`config.mk`:
```
export PLATFORM = asap7
export DESIGN_NAME = clic_ctrl
export DESIGN_NICKNAME = d
export VERILOG_FILES = /design/src/rtl/clic_ctrl.sv
export SDC_FILE = /design/constraint.sdc
export NUM_CORES = 2
export LEC_CHECK = 0
export BUFFER_PORTS_ARGS = -buffer_cell BUFx2_ASAP7_75t_R
export CAP_MARGIN = 40
export CELL_PAD_IN_SITES_DETAIL_PLACEMENT = 1
export CELL_PAD_IN_SITES_GLOBAL_PLACEMENT = 2
export CORE_MARGIN = 1
export CORE_UTILIZATION = 40
export CORNER = BC
export CTS_CLUSTER_SIZE = 40
export DETAILED_ROUTE_END_ITERATION = 10
export GPL_ROUTABILITY_DRIVEN = 0
export PLACE_DENSITY_LB_ADDON = 0.15
export SLEW_MARGIN = 30
export SYNTH_ARGS = -nofsm -noshare
export SYNTH_HDL_FRONTEND = slang
export SYNTH_SLANG_ARGS = --single-unit
```
`constraint.sdc`:
```
# times in ps, capacitances in fF
create_clock -name clock -period 13520 [get_ports clock]
set_clock_uncertainty 20 [all_clocks]
set_input_delay 2028 -clock clock [delete_from_list [all_inputs] [get_ports clock]]
set_output_delay 2028 -clock clock [all_outputs]
set_load 0.5 [all_outputs]
```
`src/rtl/clic_ctrl.sv`:
```
// Core-local interrupt controller: synchronised interrupt inputs, per-id pending/enable/attr/ctl
// registers on a single-cycle slave bus, and a registered level/priority arbiter feeding the core.
module clic_ctrl #(
  parameter int unsigned NUM_IRQ     = 64,
  parameter int unsigned CTL_BITS    = 4,
  parameter int unsigned SYNC_STAGES = 2
) (
  input  logic               clock,
  input  logic               reset,
  input  logic               clic_valid,
  input  logic [31:0]        clic_addr,
  input  logic [31:0]        clic_wdata,
  input  logic [3:0]         clic_wstrb,
  output logic [31:0]        clic_rdata,
  output logic               clic_ready,
  input  logic [NUM_IRQ-1:0] clic_irpt,
  input  logic               clic_claim,
  input  logic [11:0]        clic_claim_id,
  output logic               clic_meip,
  output logic [11:0]        clic_meid,
  output logic [7:0]         clic_mlevel,
  output logic               clic_shv
);

  localparam int unsigned IDX_W    = (NUM_IRQ > 1) ? $clog2(NUM_IRQ) : 1;
  localparam logic [7:0]  CTL_LOW  = 8'((1 << (8 - CTL_BITS)) - 1);
  localparam logic [7:0]  CTL_MASK = ~CTL_LOW;
  localparam logic [31:0] INT_BASE = 32'h0000_1000;

  // Input synchroniser chain (bypassed when the lines are already synchronous)
  logic [NUM_IRQ-1:0] irq_s;

  generate
    if (SYNC_STAGES == 0) begin : g_nosync
      assign irq_s = clic_irpt;
    end else begin : g_sync
      logic [NUM_IRQ-1:0] sync_q [SYNC_STAGES];
      always_ff @(posedge clock or posedge reset) begin
        if (reset) begin
          for (int k = 0; k < SYNC_STAGES; k++) sync_q[k] <= '0;
        end else begin
          sync_q[0] <= clic_irpt;
          for (int k = 1; k < SYNC_STAGES; k++) sync_q[k] <= sync_q[k-1];
        end
      end
      assign irq_s = sync_q[SYNC_STAGES-1];
    end
  endgenerate

  logic [NUM_IRQ-1:0] irq_p_q;
  logic [NUM_IRQ-1:0] ip_q, ip_d;
  logic [NUM_IRQ-1:0] ie_q;
  logic [NUM_IRQ-1:0] hv_q;
  logic [1:0]         trig_q [NUM_IRQ];
  logic [7:0]         ctl_q  [NUM_IRQ];
  logic [3:0]         nlbits_q;
  logic [7:0]         thresh_q;

  logic               ready_q;
  logic [31:0]        rdata_q;
  logic               meip_q;
  logic [11:0]        meid_q;
  logic [7:0]         mlevel_q;
  logic               mshv_q;

  // Address decode
  logic [31:0]      off;
  logic             int_hit;
  logic [IDX_W-1:0] idx;
  logic             wr_en;

  assign off     = clic_addr - INT_BASE;
  assign int_hit = (clic_addr >= INT_BASE) && (off[1:0] == 2'b00) && (off[31:2] < 30'(NUM_IRQ));
  assign idx     = off[IDX_W+1:2];
  assign wr_en   = clic_valid && (clic_wstrb != 4'b0000);

  logic [NUM_IRQ-1:0] int_sel;
  logic [NUM_IRQ-1:0] claim_sel;
  logic [NUM_IRQ-1:0] edge_det;

  always_comb begin
    int_sel   = '0;
    claim_sel = '0;
    edge_det  = '0;
    for (int i = 0; i < NUM_IRQ; i++) begin
      int_sel[i]   = wr_en && int_hit && (idx == IDX_W'(i));
      claim_sel[i] = clic_claim && (clic_claim_id == 12'(i)) && (i != 0);
      edge_det[i]  = trig_q[i][1] ? (~irq_s[i] & irq_p_q[i]) : (irq_s[i] & ~irq_p_q[i]);
    end
  end

  // Pending next state: level ids track the line; edge ids apply write < claim < edge
  always_comb begin
    ip_d = ip_q;
    for (int i = 0; i < NUM_IRQ; i++) begin
      if (!trig_q[i][0]) begin
        ip_d[i] = irq_s[i] ^ trig_q[i][1];
      end else begin
        if (int_sel[i] && clic_wstrb[0]) ip_d[i] = clic_wdata[0];
        if (claim_sel[i])                ip_d[i] = 1'b0;
        if (edge_det[i])                 ip_d[i] = 1'b1;
      end
    end
  end

  always_ff @(posedge clock or posedge reset) begin
    if (reset) begin
      irq_p_q  <= '0;
      ip_q     <= '0;
      ie_q     <= '0;
      hv_q     <= '0;
      nlbits_q <= '0;
      thresh_q <= '0;
      for (int i = 0; i < NUM_IRQ; i++) begin
        trig_q[i] <= '0;
        ctl_q[i]  <= '0;
      end
    end else begin
      irq_p_q <= irq_s;
      ip_q    <= ip_d;
      for (int i = 0; i < NUM_IRQ; i++) begin
        if (int_sel[i]) begin
          if (clic_wstrb[1]) ie_q[i] <= clic_wdata[8];
          if (clic_wstrb[2]) begin
            hv_q[i]   <= clic_wdata[16];
            trig_q[i] <= clic_wdata[18:17];
          end
          if (clic_wstrb[3]) ctl_q[i] <= clic_wdata[31:24] & CTL_MASK;
        end
      end
      if (wr_en && clic_wstrb[0] && (clic_addr == 32'h0000_0000)) begin
        nlbits_q <= (clic_wdata[4:1] > 4'd8) ? 4'd8 : clic_wdata[4:1];
      end
      if (wr_en && clic_wstrb[0] && (clic_addr == 32'h0000_0008)) begin
        thresh_q <= clic_wdata[7:0];
      end
    end
  end

  // Read mux returns pre-write contents
  logic [31:0] rd_data;

  always_comb begin
    rd_data = '0;
    if (clic_addr == 32'h0000_0000) begin
      rd_data = {27'b0, nlbits_q, 1'b0};
    end else if (clic_addr == 32'h0000_0004) begin
      rd_data = {7'b0, 4'(CTL_BITS), 8'b0, 13'(NUM_IRQ)};
    end else if (clic_addr == 32'h0000_0008) begin
      rd_data = {24'b0, thresh_q};
    end else if (int_hit) begin
      rd_data = {ctl_q[idx] | CTL_LOW, 5'b0, trig_q[idx], hv_q[idx],
                 7'b0, ie_q[idx], 7'b0, ip_q[idx]};
    end
  end

  // Sort key: {level, prio} split of the effective control value at nlbits n
  function automatic logic [15:0] arb_key(input logic [7:0] ctl, input logic [3:0] n);
    logic [7:0] eff;
    logic [7:0] lvl;
    logic [7:0] pri;
    eff = ctl | CTL_LOW;
    lvl = eff | (8'hFF >> n);
    pri = (eff << n) | ~(8'hFF << n);
    return {lvl, pri};
  endfunction

  logic        win_found;
  logic [15:0] win_key;
  logic [15:0] cand_key;
  logic [11:0] win_id;
  logic        win_shv;
  logic        meip_d;

  // Strict compare in ascending id order keeps the lowest id on ties
  always_comb begin
    win_found = 1'b0;
    win_key   = '0;
    cand_key  = '0;
    win_id    = '0;
    win_shv   = 1'b0;
    for (int i = 1; i < NUM_IRQ; i++) begin
      if (ip_q[i] && ie_q[i]) begin
        cand_key = arb_key(ctl_q[i], nlbits_q);
        if (!win_found || (cand_key > win_key)) begin
          win_found = 1'b1;
          win_key   = cand_key;
          win_id    = 12'(i);
          win_shv   = hv_q[i];
        end
      end
    end
    meip_d = win_found && (win_key[15:8] > thresh_q);
  end

  always_ff @(posedge clock or posedge reset) begin
    if (reset) begin
      ready_q  <= 1'b0;
      rdata_q  <= '0;
      meip_q   <= 1'b0;
      meid_q   <= '0;
      mlevel_q <= '0;
      mshv_q   <= 1'b0;
    end else begin
      ready_q  <= clic_valid;
      rdata_q  <= (clic_valid && (clic_wstrb == 4'b0000)) ? rd_data : '0;
      meip_q   <= meip_d;
      meid_q   <= meip_d ? win_id : '0;
      mlevel_q <= meip_d ? win_key[15:8] : '0;
      mshv_q   <= meip_d && win_shv;
    end
  end

  logic unused_wdata;
  assign unused_wdata = ^{clic_wdata[15:9], clic_wdata[23:19]};

  assign clic_ready  = ready_q;
  assign clic_rdata  = rdata_q;
  assign clic_meip   = meip_q;
  assign clic_meid   = meid_q;
  assign clic_mlevel = mlevel_q;
  assign clic_shv    = mshv_q;

endmodule

```
# Word-level counts from Yosys, hierarchy flattened
# Cells that the tools add are included.
# word_totals
register_bits	835
latchBits	0
ramBits	0
rom_bits	0
output_inout_bits	55
elab_cells	2529
n_memories	0
# op_classes
n_addsub	1
multipliers	0
n_div	0
order_cmp	68
n_eq_ne	192
shifts	65
muxes	839
bitwise	448
n_reduce_logical	585
# ops
operator	count
16-bit two-way mux	125
12-bit two-way mux	124
8-bit bitwise OR	126
16-bit > comparator	62
1-bit two-way mux	573
8-bit by 4-bit << shifter with 8-bit output	63
12-bit by 6-bit == test with 1-bit output, second input constant	32
2-bit AND reduction	192
1-bit logical AND	264
4-bit by 1-bit != test with 1-bit output, second input constant	63
12-bit by 5-bit == test with 1-bit output, second input constant	16
6-bit == test, second input constant	32
32-bit two-way mux	5
1-bit bitwise AND	128
1-bit NOT	128
12-bit by 4-bit == test with 1-bit output, second input constant	8
6-bit by 5-bit == test with 1-bit output, second input constant	16
1-bit bitwise XOR	64
1-bit zero test	62
1-bit logical OR	62
8-bit binary-select mux with 6-bit select	1
12-bit by 3-bit == test with 1-bit output, second input constant	4
6-bit by 4-bit == test with 1-bit output, second input constant	8
32-bit by 3-bit == test with 1-bit output, second input constant	1
28 further kinds	39

# Logic depth before layout (Yosys ltp)
# logic_depth
depth_word	255
ltp_mapped	376
depth_no_buf	308

# Least setup slack after synthesis
# No wires, ideal clock.
# synth_timing
path_kind	flip-flop to flip-flop
from	register nlbits_q[2]
to	register mlevel_q[6] (netlist: clic_mlevel[6])
setup_time_ps	14.9
arrival_ps	7899.6
required_time_ps	13485.1
slack_ps	5585.5
stages_incl_launch_ff	354
path_buffers	46
path_cell_list	DFFASRHQNx1 > BUFx6f > OA211x2 > BUFx6f > OR4x1 > OA21x2 > AND4x2 > OA211x2 > AO221x2 > BUFx6f > AO21x1 > OA211x2 > AND2x2 > AO21x2 > OA21x2 > BUFx6f > AO21x2 > AO32x1 > [318 not listed] > AND5x2 > AO22x2 > BUFx6f > AO21x2 > XOR2x2 > AND4x1 > OA33x2 > OA21x2 > OAI21x1 > AND2x2 > OR3x2 > OA211x2 > AOI221x1 > OR4x1 > AND3x1 > MAJx2 > AO221x1 > OA222x2
# synth_via
elab_chain_cells	255
# synth_lines
element	line_no	text
start, declared	56	logic [3:0] nlbits_q;
start signal, assigned	132	nlbits_q <= (clic_wdata[4:1] > 4'd8) ? 4'd8 : clic_wdata[4:1];
8-bit by 4-bit << shifter with 8-bit output	164	pri = (eff << n) | ~(8'hFF << n);
8-bit NOT	164	
8-bit bitwise OR	164	
16-bit two-way mux	-	
16-bit > comparator	185	if (!win_found || (cand_key > win_key)) begin
1-bit logical OR	185	
16-bit two-way mux or 1-bit two-way mux (tied branches)	185	
16-bit two-way mux or 1-bit two-way mux (tied branches)	183	if (ip_q[i] && ie_q[i]) begin
[239 not listed]	-	
16-bit two-way mux or 1-bit two-way mux (tied branches)	183	
16-bit > comparator or 1-bit zero test (tied branches)	185	
1-bit logical OR	185	
16-bit two-way mux	185	
16-bit two-way mux	183	
8-bit > comparator	193	meip_d = win_found && (win_key[15:8] > thresh_q);
1-bit logical AND	193	
8-bit two-way mux *	209	mlevel_q <= meip_d ? win_key[15:8] : '0;
end signal, assigned	209	
end, declared	63	logic [7:0] mlevel_q;
# Every way passes the cells marked *; elsewhere a longest branch is shown, timed or not.
# A chain may end at the register's enable or synchronous reset.

# Final worst setup path
# layout_timing
from	register nlbits_q[0]
to	register meid_q[4] (netlist: clic_meid[4])
# layout_via
elab_chain_cells	255
# layout_lines
element	line_no	text
8-bit by 4-bit << shifter with 8-bit output	164	
8-bit NOT	164	
8-bit bitwise OR	164	
16-bit two-way mux	-	
16-bit > comparator	185	
1-bit logical OR	185	
16-bit two-way mux or 1-bit two-way mux (tied branches)	185	
16-bit two-way mux or 1-bit two-way mux (tied branches)	183	
[239 not listed]	-	
16-bit two-way mux or 1-bit two-way mux (tied branches)	183	
16-bit > comparator or 1-bit zero test (tied branches)	185	
1-bit logical OR	185	
16-bit two-way mux	185	
16-bit two-way mux	183	
8-bit > comparator	193	
1-bit logical AND	193	
12-bit two-way mux *	208	meid_q <= meip_d ? win_id : '0;
end signal, assigned	208	
end, declared	62	logic [11:0] meid_q;
# Marks and branches as above.

==> impl_metrics.tcl <==
set metrics [dict create \
    outcome "complete, no violations" \
    antenna_left 0 \
    hold_class "register to register" \
    slew_violations 0 \
    routed_wl_um 41090 \
    clk_pin_slew_worst_paths_ps 14 \
    die_w_um 57.51 \
    core_um2 3070 \
    required_ps 13561 \
    synth_flop_cell "DFFASRHQNx1" \
    die_h_um 57.51 \
    io_pins 203 \
    drv_cap 0 \
    reg2reg_depth 311 \
    cts_buffers 51 \
    avgSynthCellArea_um2 0.1218 \
    yosysSeqAreaShare 0.2494 \
    r2r_setup_slack_ps 3916 \
    m4_length_um 3775 \
    final_common_cell "NAND2x1" \
    tritoncts "done" \
    critical_path_class "register to register" \
    diodes 0 \
    drc 0 \
    finalHoldViolCount 0 \
    syn_inst 10120 \
    grt_max_degree 108 \
    startpoint_type "register" \
    area.growth.synth_to_final_pct 3.845 \
    drtIter0Drc 2427 \
    postCtsSetupRepairBufs 0 \
    die-area_um2 3307 \
    yosysWarnings 1 \
    holdPathStages 1 \
    min_period_ps 9604 \
    clockBufferDepth 3 \
    holdWs_ps 9.898 \
    hold_buffers 0 \
    wl_m2_um 16250 \
    setup-tns-final_ps 0 \
    nNetsFinal 10760 \
    cts_htree_levels 2 \
    multiInputGateArea_um2 821.7 \
    synth_cell_types 73 \
    cts_sinks 811 \
    seqCellArea_um2 307.4 \
    synthArstFlopShare 1.000 \
    syn-cell-area_um2 1233 \
    ctsRootBufferMaster "BUFx16f" \
    path_max_fanout 26 \
    wl_per_cell_um 3.646 \
    finalSetupViolCount 0 \
    placement.io_buffers 169 \
    max_clock_freq_ghz 0.1041 \
    path_common_cell "OAI21x1" \
    cts_resized 0 \
    slew_headroom 0.08992 \
    globalRouteOverflowTotal 0 \
    drive_above_1_share 0.3367 \
    grt_use_total 0.1432 \
    synth-seq-cells 811 \
    insertion_delay_ps 81 \
    crit_path_max_incr_delay_ps 84 \
    grt_pass1_wl_um 58090 \
    nFillCells 19690 \
    rows 205 \
    dp_hpwl_um 30580 \
    finalCritPeriodShare 0.7103 \
    critPathCaptureType "register" \
    post-route-util 0.4170 \
    num_vias 102300 \
    cp.arrival_ps 9644 \
    tightest_slew_ps 291.2 \
    rsz0062_at_grt "false" \
    viasPerCell 9.082 \
    layout_common_cells "1398 x NAND2x1, 1019 x AO21x1, 892 x OA21x2, 822 x INVx1" \
    slowest_stage "DFFASRHQNx1" \
    drt_pass1_iterations 5 \
    worst_slack_ps 3916 \
    initial_core_util 0.4015 \
    dp_slack_ps 4044 \
    dr_wl_m3_um 20260 \
    grt_pass1_vias 90460 \
]
-- kinds of logic (layout without fill, tap and decap cells) --
kind of cell	after synthesis	count (layout)	synth area share
other	2	828	0.00007098
adder cells (fa/ha/maj)	79	79	0.008493
AO/OA/AOI/OAI	3712	3712	0.3411
AND/OR/NAND/NOR	3766	3766	0.2850
buffers and inverters	1508	1212	0.08406
flip-flops	811	811	0.2494
XOR/XNOR	244	244	0.03187
-- registers in the layout, indices dropped and copies added, names as in the netlist, 4 cells and up --
signal	count
clic_meid	6
clic_mlevel	4
clic_rdata	18
ctl_q	256
g_sync.sync_q	64
hv_q	64
ie_q	64
ip_q	64
irq_p_q	64
irq_s	64
nlbits_q	4
thresh_q	8
trig_q	128
-- cell type report --
cell class	count	share of cell area
repair buffers	289	0.02390
inverters	830	0.02850
clock buffers	72	0.01988
flip-flops and latches	811	0.2402
multi-input cells	7801	0.6420
tie cells	828	0.02830
clock inverters	21	0.003167
well taps	617	0.01406
-- Yosys cell counts (all sizes together) (67+ instances only) --
master	instances	share of area
NAND2	1434	0.10
AO21	1118	0.081
OA21	892	0.074
INV	830	0.030
DFFASRHQN	811	0.25
BUF	678	0.055
AND2	594	0.044
OA211	568	0.054
OR3	541	0.041
NOR2	366	0.026
AND3	327	0.024
OAI21	234	0.022
OR2	234	0.019
AOI21	179	0.017
XNOR2	167	0.022
AO221	152	0.018
AO22	104	0.011
AO32	104	0.0099
OR4	80	0.0068
MAJ	79	0.0085
XOR2	77	0.010
AND4	67	0.0059
-- final timing paths --
kind,end,startpoint
setup / recovery,clic_meid[4]$_DFF_PP0_,nlbits_q[0]$_DFFE_PP0P_
hold / removal,irq_s[59]$_DFF_PP0_,g_sync.sync_q[123]$_DFF_PP0_
setup reg to reg,clic_meid[4]$_DFF_PP0_,nlbits_q[0]$_DFFE_PP0P_
hold reg to reg,irq_s[59]$_DFF_PP0_,g_sync.sync_q[123]$_DFF_PP0_
max in group asynchronous,hv_q[23]$_DFFE_PP0P_,reset
min in group asynchronous,ctl_q[53]$_DFFE_PP0P_,reset
-- routing by layer --
| layer | vias to the layer above | global-route usage | part of all wire |
|---|---|---|---|
| M1 | 35890 | - | - |
| M3 | 5750 | 0.2981 | 0.49 |
| M2 | 60290 | 0.3483 | 0.40 |
| M5 | 11 | 0.01793 | 0.019 |
| M7 | - | 0.0006667 | 0.00054 |
| M6 | 3 | 0 | 0.00032 |
| M4 | 401 | 0.02986 | 0.092 |
-- metrics by stage --
step | std cells | area [um^2]
after floorplan | 10950 | 1269
after global placement | 11150 | 1242
after detailed placement | 11170 | 1247
after CTS | 11260 | 1276
after global routing | 11270 | 1280
final | 11270 | 1280
-- critical path, delay by kind of cell, from the launching register on --
| family | cells | cell delay, ps |
|---|---|---|
| flops | 1 | 84 |
| compound gates | 200 | 6085 |
| fa+ha+maj | 5 | 112 |
| buf+inv | 5 | 170 |
| simple gates | 83 | 2435 |
| xor+xnor | 18 | 450 |
Power is left out: the tool's default activity adds up to more than one toggle a clock period on the data nets, which glitch-free logic cannot reach.
